<file path="src/rtl/sub32_pipe_pkg.sv">
// Shared widths and carry-lookahead helpers for the two-stage subtractor.
// Only 4-bit lookahead groups are supported by these helpers.
package sub32_pipe_pkg;

    localparam int unsigned WIDTH = 32;
    localparam int unsigned HALF  = 16;
    localparam int unsigned GROUP = 4;
    localparam int unsigned NGRP  = HALF / GROUP;

    // Carries into bits 1..3 of a 4-bit group, given its carry-in.
    function automatic logic [2:0] cla_carry3(input logic [2:0] g, input logic [2:0] p,
                                              input logic cin);
        logic [2:0] c;
        c[0] = g[0] | (p[0] & cin);
        c[1] = g[1] | (p[1] & g[0]) | (p[1] & p[0] & cin);
        c[2] = g[2] | (p[2] & g[1]) | (p[2] & p[1] & g[0]) | (p[2] & p[1] & p[0] & cin);
        return c;
    endfunction

    function automatic logic cla_gen4(input logic [3:0] g, input logic [3:0] p);
        return g[3] | (p[3] & g[2]) | (p[3] & p[2] & g[1]) | (p[3] & p[2] & p[1] & g[0]);
    endfunction

    function automatic logic cla_prop4(input logic [3:0] p);
        return &p;
    endfunction

endpackage

</file>
<file path="src/rtl/sub32_pipe_cla16.sv">
// 16-bit two-level carry-lookahead adder: four 4-bit groups plus a group-level
// lookahead unit, so no carry ripples through more than one level of groups.
module sub32_pipe_cla16
    import sub32_pipe_pkg::*;
(
    input  logic [HALF-1:0] a,
    input  logic [HALF-1:0] b,
    input  logic            cin,
    output logic [HALF-1:0] sum,
    output logic            cout
);

    logic [HALF-1:0] g;
    logic [HALF-1:0] p;
    logic [HALF-1:0] c;
    logic [NGRP-1:0] grp_g;
    logic [NGRP-1:0] grp_p;
    logic [NGRP-1:0] grp_cin;
    logic [2:0]      top_c;

    assign g = a & b;
    assign p = a ^ b;

    for (genvar k = 0; k < NGRP; k++) begin : g_grp
        logic [2:0] loc_c;

        assign grp_g[k] = cla_gen4(g[k*GROUP +: GROUP], p[k*GROUP +: GROUP]);
        assign grp_p[k] = cla_prop4(p[k*GROUP +: GROUP]);
        assign loc_c    = cla_carry3(g[k*GROUP +: 3], p[k*GROUP +: 3], grp_cin[k]);
        assign c[k*GROUP +: GROUP] = {loc_c, grp_cin[k]};
    end

    // Second lookahead level works on group generate/propagate.
    assign top_c   = cla_carry3(grp_g[2:0], grp_p[2:0], cin);
    assign grp_cin = {top_c, cin};
    assign cout    = cla_gen4(grp_g, grp_p) | (cla_prop4(grp_p) & cin);

    assign sum = p ^ c;

endmodule

</file>
<file path="src/rtl/sub32_pipe.sv">
// Two-stage pipelined 32-bit subtractor, a - b = a + ~b + 1, low half in stage 1 and
// high half in stage 2, with valid/ready handshakes and borrow/overflow/zero flags.
module sub32_pipe
    import sub32_pipe_pkg::*;
(
    input  logic             clk,
    input  logic             rst_n,
    input  logic             in_valid,
    output logic             in_ready,
    input  logic [WIDTH-1:0] a,
    input  logic [WIDTH-1:0] b,
    output logic             out_valid,
    input  logic             out_ready,
    output logic [WIDTH-1:0] diff,
    output logic             borrow,
    output logic             overflow,
    output logic             zero
);

    logic            s1_valid;
    logic [HALF-1:0] s1_diff_lo;
    logic            c16_r;
    logic [HALF-1:0] a_hi_r;
    logic [HALF-1:0] b_hi_r;

    logic [HALF-1:0] lo_sum;
    logic            lo_cout;
    logic [HALF-1:0] hi_sum;
    logic            c32;
    logic [HALF-1:0] b_lo_n;
    logic [HALF-1:0] b_hi_n;

    logic s2_free;
    logic s1_free;
    logic accept;
    logic transfer;

    assign s2_free  = !out_valid || out_ready;
    assign s1_free  = !s1_valid || s2_free;
    assign in_ready = s1_free;
    assign accept   = in_valid && in_ready;
    assign transfer = s1_valid && s2_free;

    assign b_lo_n = ~b[HALF-1:0];
    assign b_hi_n = ~b_hi_r;

    sub32_pipe_cla16 u_cla_lo (
        .a    (a[HALF-1:0]),
        .b    (b_lo_n),
        .cin  (1'b1),
        .sum  (lo_sum),
        .cout (lo_cout)
    );

    sub32_pipe_cla16 u_cla_hi (
        .a    (a_hi_r),
        .b    (b_hi_n),
        .cin  (c16_r),
        .sum  (hi_sum),
        .cout (c32)
    );

    always_ff @(posedge clk or negedge rst_n) begin
        if (!rst_n) begin
            s1_valid   <= 1'b0;
            s1_diff_lo <= '0;
            c16_r      <= 1'b0;
            a_hi_r     <= '0;
            b_hi_r     <= '0;
        end else if (accept) begin
            s1_valid   <= 1'b1;
            s1_diff_lo <= lo_sum;
            c16_r      <= lo_cout;
            a_hi_r     <= a[WIDTH-1:HALF];
            b_hi_r     <= b[WIDTH-1:HALF];
        end else if (transfer) begin
            s1_valid <= 1'b0;
        end
    end

    // Signed overflow: operand signs differ and the result sign departs from a.
    always_ff @(posedge clk or negedge rst_n) begin
        if (!rst_n) begin
            out_valid <= 1'b0;
            diff      <= '0;
            borrow    <= 1'b0;
            overflow  <= 1'b0;
            zero      <= 1'b0;
        end else if (transfer) begin
            out_valid <= 1'b1;
            diff      <= {hi_sum, s1_diff_lo};
            borrow    <= ~c32;
            overflow  <= (a_hi_r[HALF-1] != b_hi_r[HALF-1]) && (hi_sum[HALF-1] != a_hi_r[HALF-1]);
            zero      <= ({hi_sum, s1_diff_lo} == '0);
        end else if (out_ready) begin
            out_valid <= 1'b0;
        end
    end

endmodule

</file>
<file path="config.mk">
export PLATFORM = ihp-sg13g2
export DESIGN_NAME = sub32_pipe
export DESIGN_NICKNAME = d
export VERILOG_FILES = /design/src/rtl/sub32_pipe_pkg.sv /design/src/rtl/sub32_pipe_cla16.sv /design/src/rtl/sub32_pipe.sv
export SDC_FILE = /design/constraint.sdc
export NUM_CORES = 1
export LEC_CHECK = 0
export BUFFER_PORTS_ARGS = -buffer_cell sg13g2_buf_2
export CAP_MARGIN = 20
export CORE_UTILIZATION = 55
export CTS_CLUSTER_SIZE = 6
export DETAILED_ROUTE_END_ITERATION = 6
export PLACE_DENSITY_LB_ADDON = 0.15
export SYNTH_ARGS = -nofsm -noshare
export SYNTH_HDL_FRONTEND = slang
export SYNTH_SLANG_ARGS = --single-unit
</file>
<file path="constraint.sdc">
create_clock -name clk -period 2 [get_ports clk]
set_clock_uncertainty 0.1 [all_clocks]
set_input_delay 0.1 -clock clk [delete_from_list [all_inputs] [get_ports clk]]
set_output_delay 0.1 -clock clk [all_outputs]
set_load 0.005 [all_outputs]
</file>
# == Yosys cells after proc, flatten, opt, wreduce, memory -nomap -nowiden ==
# Cells that the tools add are included.
# W data, S select, Z words.
# word_totals
ramBits,0
mem_bits_ro,0
latchBits,0
inputBits,68
register_bits,86
out_inout_bits,37
n_memories,0
# classes
bitwise_logic,236
order_cmp,0
add_sub_neg,0
multipliers,0
mux,4
n_eq_ne,2
div,0
reduce_logical,20
n_shift,0
# ops
operator,n
$and A1 B1 Y1,135
$or A1 B1 Y1,92
$xor A16 B16 Y16,4
$and A16 B16 Y16,2
$logic_not A32 Y1,1
$not A16 Y16,2
$reduce_and A16 Y1,2
$reduce_and A4 Y1,8
$mux W1,4
$reduce_bool A2 Y1,2
$logic_and A1 B1 Y1,3
$logic_not A1 Y1,2
$logic_or A1 B1 Y1,2
$ne A1 B1 Y1,2
$not A1 Y1,1

# == Depth between registers and ports, before layout ==
# Gate-level depths: netlist (run 1).
# logic_depth
word_depth,15
mapped_depth,12
ltp_nobuf,11

# == By module ==
# A second synthesis (run 1) with hierarchy kept.
# unflattened
cells_unflattened,527
hier_area_um2,9365.9
# by_module_without_submodules
module,area_each_um2,instances,cells_each
sub32_pipe,6321.4,1,233
sub32_pipe_cla16,1522.3,2,147

# == Worst setup path before layout (run 1) ==
# No wires, ideal clock.
# synth_path
kind,reg-to-reg
from,register a_hi_r[0]
to,register overflow
arrival_time_ns,1.637
path_stages_with_launch,12
path_slack_ns,0.135
required_time_ns,1.772
path_cell_list,dfrbpq_1 -> nor2_1 -> nor4_2 -> a21o_2 -> nand4_1 -> nand4_1 -> a21oi_2 -> a221oi_1 -> nor3_1 -> a221oi_1 -> mux2_2 -> o21ai_1
# synth_between
elab_chain_len,11
elab_cells_between_ends,15
classes_between,eq/ne: 1; bitwise: 12; reduce/logical: 2
# synth_rtl
element,line,rtl
from (decl),sub32_pipe.sv:23,logic [HALF-1:0] a_hi_r;
from (signal assigned),sub32_pipe.sv:74,a_hi_r <= a[WIDTH-1:HALF];
$and A16 B16 Y16,sub32_pipe_cla16.sv:21,assign g = a & b;
$and A1 B1 Y1,sub32_pipe_pkg.sv:21,return g[3] | (p[3] & g[2]) | (p[3] & p[2] & g[1]) | (p[3] & p[2] & p[1] & g[0]);
$or A1 B1 Y1,sub32_pipe_pkg.sv:21,
$and A1 B1 Y1,sub32_pipe_pkg.sv:16,c[2] = g[2] | (p[2] & g[1]) | (p[2] & p[1] & g[0]) | (p[2] & p[1] & p[0] & cin);
$or A1 B1 Y1,sub32_pipe_pkg.sv:16,
$or A1 B1 Y1 (*),sub32_pipe_pkg.sv:16,
$and A1 B1 Y1 (*),sub32_pipe_pkg.sv:16,
$or A1 B1 Y1 (*),sub32_pipe_pkg.sv:16,
$xor A16 B16 Y16 (*),sub32_pipe_cla16.sv:38,assign sum = p ^ c;
$ne A1 B1 Y1 (*),sub32_pipe.sv:93,overflow <= (a_hi_r[HALF-1] != b_hi_r[HALF-1]) && (hi_sum[HALF-1] != a_hi_r[HALF-1]);
$logic_and A1 B1 Y1 (*),sub32_pipe.sv:93,
to (signal assigned),sub32_pipe.sv:93,
to (decl),sub32_pipe.sv:16,"output logic overflow,"
# Mark *: on every way between the ends. The rest lies on a longest branch, timed or not.
# A chain may end at the register's enable or synchronous reset.

# == Final worst setup path (run 1) ==
# layout_path
from,register a_hi_r[4]
to,register overflow
# layout_between
elab_chain_len,12
elab_cells_between_ends,18
classes_between,eq/ne: 1; bitwise: 15; reduce/logical: 2
# layout_rtl
element,line
$and A16 B16 Y16,sub32_pipe_cla16.sv:21
$and A1 B1 Y1,sub32_pipe_pkg.sv:21
$or A1 B1 Y1,sub32_pipe_pkg.sv:21
$and A1 B1 Y1,sub32_pipe_pkg.sv:16
$or A1 B1 Y1 (2 in series),sub32_pipe_pkg.sv:16
$or A1 B1 Y1 (*),sub32_pipe_pkg.sv:16
$and A1 B1 Y1 (*),sub32_pipe_pkg.sv:16
$or A1 B1 Y1 (*),sub32_pipe_pkg.sv:16
$xor A16 B16 Y16 (*),sub32_pipe_cla16.sv:38
$ne A1 B1 Y1 (*),sub32_pipe.sv:93
$logic_and A1 B1 Y1 (*),sub32_pipe.sv:93
# Marked as above.

==> summary.txt, run 1 <==
Outcome
  • Status: finished, violations left
  • Failing checks: max-fanout violations, negative setup slack

Global routing
  • Number of global-route vias before repair: 4564
  • Maximum number of pins on one net before global-route repair: 17
  • First-pass GRT wire length: 27.8 mm
  • Gr usage total: 9.11%
  • Antenna violations before repair: 0
  • Total congestion overflow after global routing: 0

Floorplanning
  • Cell Rows: 33
  • Area enclosed by the die boundary: 0.0263 mm^2
  • Total core area: 0.0158 mm^2
  • Die Wd: 162 um
  • Starting density of the core: 56.3%
  • Height of the die: 162 um
  • I/O pin count: 105
  • Tap cells: 0

Final layout
  • Final net count: 836
  • Signed area change from the synthesized netlist to the final layout: 30.9%
  • Diode insertion count for antenna repair: 0
  • Final core area utilization: 73.7%
  • Fraction of final layout cells sized beyond drive strength 1: 18.8%
  • Final Instance Area: 0.0116 mm^2

Routing
  • Amount of wire on Metal4 after detailed routing: 915 um
  • Antenna Nets Post-Route: 0
  • Total Routed Length: 17.6 mm
  • DRC violation total after the first TritonRoute iteration: 377
  • Routed length per placed instance: 22.6 um
  • DRC violation count after routing: 0
  • Metal2 Wirelength: 9.90 mm
  • Number of detailed-routing iterations run before antenna repair: 4
  • Sum of Metal3 wire segment lengths after detailed routing: 6.75 mm
  • Routed via count: 4476
  • Number of vias per cell: 5.77

Timing
  • Final setup violation count: 1
  • Worst setup margin: -0.0120 ns
  • Worst Hold Margin: 0.0172 ns
  • Slew headroom: 90.2%
  • Highest clock rate: 497 MHz
  • Number of max-fanout violations in the final report: 1
  • Share of the clock period used by the worst path: 101%
  • Post-layout minimum cycle time: 2.01 ns
  • Endpoints failing hold: 0
  • Unrepaired setup endpoints after global routing: yes
  • Fin. max-slew vios: 0
  • Transition time at the pin with the least slew margin: 0.245 ns

Hold path
  • Critical hold path startpoint: b[7]
  • Worst hold stages: 5
  • Hold path endpoint: s1_diff_lo[8]
  • Type of the worst min-delay path: in -> reg

Clock network
  • Clock root buffer: buf_4
  • Latest clock arrival within the worst-skew pair: 0.33 ns
  • Total CTS buffers: 17
  • TritonCTS clock tree: built
  • Clk sink count: 86
  • Clock input transition at the sequential cells of the worst setup and hold paths: 0.03 ns
  • Total number of H-tree levels: 4
  • Maximum clock insertion buffer count: 2

Logic synthesis
  • Sequential element share of the synthesized area: 47.4%
  • Synth area leader: dfrbpq_1
  • Top cells by area, synth: dfrbpq_1 (47%), mux2_1 (8.8%), o21ai_1 (6.9%)
  • Number of warning messages in the yosys log: 1
  • Number of library cell types mapped by synthesis: 33
  • Share of the synthesized area in the top cell type: 47.4%
  • Synthesized cell area: 0.00889 mm^2
  • Most frequently used flop master after synthesis: dfrbpq_1
  • Net Count, Synth: 602
  • Synthesized instance count: 534
  • Post-synthesis average cell area: 16.7 um^2
  • Most instantiated cells after synthesis: dfrbpq_1 (86), o21ai_1 (68), nand2_1 (66)
  • Cell with the most instances after synthesis: dfrbpq_1
  • Synthesis-stage register bit count: 86

Power and ir drop
  • Maximum vdd drop: 27.4 mV
  • P per Cell Area: 471 mW/mm^2
  • Leak Pwr: 0.353 uW

Setup path
  • Endpoint required time on the critical path: 2.10 ns
  • Type of the worst setup path: reg -> reg
  • Type of element launching the critical path: register
  • Worst R2R End: overflow
  • Category of the worst setup path capture point: register
  • Number of buffers and inverters on the critical path: 5
  • Largest driver fanout on the critical path: 3
  • CP cell instances: buf_1, inv_1, a22oi_1, and2_1, nand4_1, buf_2, nand4_1, a21oi_2, a221oi_1, buf_2, o21ai_1, a221oi_1, buf_2, mux2_2, o21ai_1
  • R2R cell count: 15
  • Cell seen most often among critical-path stages: buf_2
  • Critical Path Max Stage Delay: 0.20 ns
  • Reg2Reg Setup Slack: -0.01 ns
  • Startpoint of the lowest-slack register-to-register path: a_hi_r[4]
  • Cell count along the critical path: 15
  • Critical Path AT: 2.12 ns
  • Cell at the slowest stage of the critical path: dfrbpq_1
  • Kind of cell adding the most delay to the critical path: compound AO/OA/AOI/OAI gates

Placed design
  • Total placed instance area: 0.0100 mm^2
  • Placement-stage worst setup slack: -0.0774 ns
  • Global placement routability congestion: 0.541
  • Half-perimeter wire length after placement: 13.1 mm
  • Number of buffers inserted by port buffering: 104

Run
  • Maxcap violations: 0
[sequential cells by signal (all words and copies together), names as in the netlist]
register,cells
diff,32
a_hi_r,16
b_hi_r,16
s1_diff_lo,16
borrow,1
c16_r,1
out_valid,1
overflow,1
s1_valid,1
zero,1
[worst min-delay path, delay by kind of cell]
kind | cells | cell delay (ns)
simple gates | 1 | 0.04
compound gates | 2 | 0.12
buf+inv | 1 | 0.07
xor+xnor | 1 | 0.09
[per-stage QoR]
stage	TNS, ns	total power [uW]	instances
floorplan	0	3810	534
global placement	0	4260	670
detailed placement	-0.199	4310	670
CTS	0	5470	763
global route	-0.624	5760	776
finish	-0.0120	5480	776
[layout make-up]
cell class	count	area, um^2
Timing Repair Buffer	235	2440
Inverter	24	132
Fill cell	689	4160
Clock buffer	17	392
Sequential cell	86	4220
Multi-Input combinational cell	404	4410
Clock inverter	10	54.4
[metal layers]
layer | global-route usage, % | share of wire (%)
Metal2 | 24.6 | 56
Metal3 | 12.9 | 38
Metal4 | 0.345 | 5.2
Metal5 | 0 | 0
[repair_timing]
action,in CTS,in global routing
pin swaps,6,27
hold buffers,59,0
resized for setup,2,14
setup buffers,7,15
endpoints found under the hold margin,48,0
setup endpoints to repair,3,9
[cells by family (layout without fill, tap and decap cells)]
group	after synthesis	after routing	share of synthesized area (%)
AND/OR/NAND/NOR	209	209	20.5
AO/OA/AOI/OAI	103	103	11.6
flip-flops	86	86	47.4
XOR/XNOR	47	47	7.67
multiplexers	45	45	9.22
buffers and inverters	44	286	3.65
[cells in the final DEF (no fill, tap or decap), types with 16 or more instances in the layout]
master / Yosys / routed
buf_1: 13 / 67
buf_2: 2 / 109
inv_1: 24 / 33
nand2_1: 66 / 66
mux2_1: 43 / 43
buf_8: 1 / 16
dlygate4sd3_1: 0 / 58
nor2b_1: 25 / 23
nor2_1: 24 / 24
nand2b_1: 31 / 30
xnor2_1: 33 / 33
o21ai_1: 68 / 68
dfrbpq_1: 86 / 83
[how the worst max path moves through the flow]
stage / slack [ns] / to / from
2_1_floorplan: 0.13 / overflow / a_hi_r[0]
3_3_place_gp: 0.001 / overflow / b_hi_r[1]
3_5_place_dp: -0.08 / overflow / b_hi_r[1]
4_1_cts: 0.003 / zero / b_hi_r[1]
5_1_grt: -0.17 / zero / b_hi_r[1]
6_report: -0.01 / overflow / a_hi_r[4]
[report_power, final]
part / switching [uW] / internal, uW
logic: 611 / 747
registers: 196 / 2880
clock network: 434 / 617
total: 1240 / 4240
Power figures use the tool's default switching activity.
==> run 2: changes to the inputs <==
- PLACE_DENSITY: unset -> 0.8
- PLACE_DENSITY_LB_ADDON: 0.15 -> unset
==> summary.txt, run 2 (synthesis gave the netlist of run 1 again) <==
Routing
  • Antenna Nets Post-Route: 0 (unchanged)
  • Total Routed Length: 18.4 mm (+4.5%)
  • DRC violation total after the first TritonRoute iteration: 361 (-4.2%)
  • Number of vias per cell: 6.01 (+4.2%)
  • DRC violation count after routing: 0 (unchanged)
  • Routed via count: 4633 (+3.5%)
  • Routed length per placed instance: 23.8 um (+5.2%)
  • Number of detailed-routing iterations run before antenna repair: 5 (+1)

Timing
  • Setup total negative slack: -0.00649 ns (+0.00549 ns)
  • Transition time at the pin with the least slew margin: 0.237 ns (-0.00753 ns)
  • Highest clock rate: 498 MHz (+0.27%)
  • Share of the clock period used by the worst path: 100% (-0.27 points)
  • Number of max-fanout violations in the final report: 1 (unchanged)
  • Post-layout minimum cycle time: 2.01 ns (-0.00549 ns)
  • Slew headroom: 90.5% (+0.30 points)
  • Fin. max-slew vios: 0 (unchanged)
  • Final setup violation count: 1 (unchanged)
  • Worst Hold Margin: -0.0199 ns (-0.0372 ns)
  • Unrepaired setup endpoints after global routing: yes
  • Worst setup margin: -0.00649 ns (+0.00549 ns)
  • Endpoints failing hold: 1 (+1)

Power and ir drop
  • Maximum vdd drop: 7.53 mV (-72%)
  • P per Cell Area: 472 mW/mm^2 (+0.30%)
  • Leak Pwr: 0.351 uW (-0.58%)

Final layout
  • FILL cells: 696 (+1.0%)
  • Most frequent standard cell in the layout excluding fill and tap cells: buf_2
  • Register cell area after layout: 0.00423 mm^2 (+0.17%)
  • Signed area change from the synthesized netlist to the final layout: 30.9% (about the same)
  • Combined area of the multi-input logic cells: 0.00444 mm^2 (+0.70%)
  • Most flops, register: diff
  • Fraction of final layout cells sized beyond drive strength 1: 20.4% (+1.5 points)
  • Final core area utilization: 73.6% (about the same)
  • Diode insertion count for antenna repair: 0 (unchanged)
  • Commonest cells after routing, fill and taps aside: buf_2 (109), dfrbpq_1 (79), o21ai_1 (68)
  • Final net count: 831 (-0.60%)
  • Max reg flops: 32 (unchanged)

Floorplanning
  • I/O pin count: 105 (unchanged)
  • Die Wd: 162 um (unchanged)
  • Cell Rows: 33 (unchanged)
  • Starting density of the core: 56.3% (unchanged)
  • Height of the die: 162 um (unchanged)
  • Tap cells: 0 (unchanged)
  • Total core area: 0.0158 mm^2 (unchanged)
  • Area enclosed by the die boundary: 0.0263 mm^2 (unchanged)

Placed design
  • Global placement routability congestion: 0.515 (-4.8%)
  • Half-perimeter wire length after placement: 13.3 mm (+1.6%)
  • Number of buffers inserted by port buffering: 104 (unchanged)

Clock network
  • Clock root buffer: buf_4
  • Total number of H-tree levels: 4 (unchanged)
  • Total CTS buffers: 17 (unchanged)
  • Maximum clock insertion buffer count: 2 (unchanged)
  • Clock input transition at the sequential cells of the worst setup and hold paths: 0.04 ns (about the same)
  • Latest clock arrival within the worst-skew pair: 0.34 ns (about the same)
  • TritonCTS clock tree: built
  • Clk sink count: 86 (unchanged)

Hold path
  • Type of the worst min-delay path: in -> reg

Outcome
  • Failing checks: negative hold slack, max-fanout violations, negative setup slack
  • Status: finished, violations left

Global routing
  • Maximum number of pins on one net before global-route repair: 17 (unchanged)
  • Gr usage total: 9.30% (+0.19 points)
  • First-pass GRT wire length: 28.4 mm (+2.0%)
  • Number of global-route vias before repair: 4474 (-2.0%)
  • Total congestion overflow after global routing: 0 (unchanged)
  • Antenna violations before repair: 0 (unchanged)

Setup path
  • Type of the worst setup path: reg -> reg
  • Type of element launching the critical path: register
  • Category of the worst setup path capture point: register
  • Critical Path AT: 2.12 ns (about the same)
  • Largest driver fanout on the critical path: 4 (+1)
  • Endpoint required time on the critical path: 2.11 ns (about the same)

Run
  • Maxcap violations: 0 (unchanged)
==> run 2: cell count changes in the layout (fill, tap and decap cells not counted), moves of 3 or more <==
cell / previous run / this run
nand2_1: 66 / 62
buf_1: 67 / 63
nand2_2: 0 / 4
dfrbpq_1: 83 / 79
a21oi_2: 1 / 4
dfrbpq_2: 3 / 7
a21oi_1: 12 / 9
==> run 2: what timing repair did <==
action                                  4_1_cts  5_1_grt
pin swaps                                     4       26
endpoints found under the setup margin        3        6
endpoints found under the hold margin        49        0
setup buffers                                 4       18
gates resized for setup                       0       25
hold buffers                                 59        0
==> run 2: final cells by class <==
| type | instances | area share, % |
|---|---|---|
| Multi-Input combinational cell | 404 | 38.2 |
| Sequential cell | 86 | 36.3 |
| Timing Repair Buffer | 230 | 20.6 |
| Clock buffer | 17 | 3.37 |
| Inverter | 24 | 1.12 |
| Clock inverter | 10 | 0.468 |
==> run 2: final timing paths <==
path                            slack, ns  cells after the start      start        end
worst max-delay path               -0.006                     14  b_hi_r[1]       zero
worst min-delay path                -0.02                      4      b[13]      c16_r
worst max register to register     -0.006                     14  b_hi_r[1]       zero
worst min register to register       0.18                      2   diff[19]   diff[19]
max in group asynchronous            0.90                      5      rst_n    diff[7]
min in group asynchronous            0.27                      2      rst_n  a_hi_r[1]
==> run 2: critical path: stages (launching register included) <==
cell	delay, ns
dfrbpq_1	0.18
buf_2	0.08
nand2b_2	0.10
nand3_1	0.08
a21o_2	0.18
nand4_1	0.06
buf_2	0.09
nand4_1	0.18
buf_1	0.12
a21o_1	0.14
a22oi_1	0.10
or3_1	0.15
a21o_1	0.14
nand4_1	0.10
o21ai_1	0.09
==> run 2: report_power, final <==
group | switching (uW) | internal, uW | total, uW
sequential | 196 | 2880 | 3080
combinational | 623 | 737 | 1360
clock | 442 | 619 | 1060
==> run 2: per-stage QoR <==
step | cells | hold WS, ns | setup slack (ns) | total power, uW | cell area, um^2
finish | 771 | -0.0199 | -0.00649 | 5500 | 11600
global route | 771 | 0.0181 | -0.109 | 5780 | 11600
CTS | 754 | 0.00628 | 0.0160 | 5450 | 11400
detailed placement | 664 | 0.168 | -0.0688 | 4300 | 9980
global placement | 664 | 0.161 | 0.0167 | 4250 | 9980
floorplan | 534 | 0.0956 | 0.135 | 3810 | 8890
==> run 2: layer usage <==
metal | part of all wire, % | wire (um) | vias up | track usage (%)
Metal1 | - | - | 2359 | -
Metal4 | 4.9 | 897 | 2 | 0.0863
Metal2 | 58 | 10700 | 2096 | 26.0
Metal5 | 0.011 | 2 | - | 0
Metal3 | 37 | 6800 | 176 | 12.7
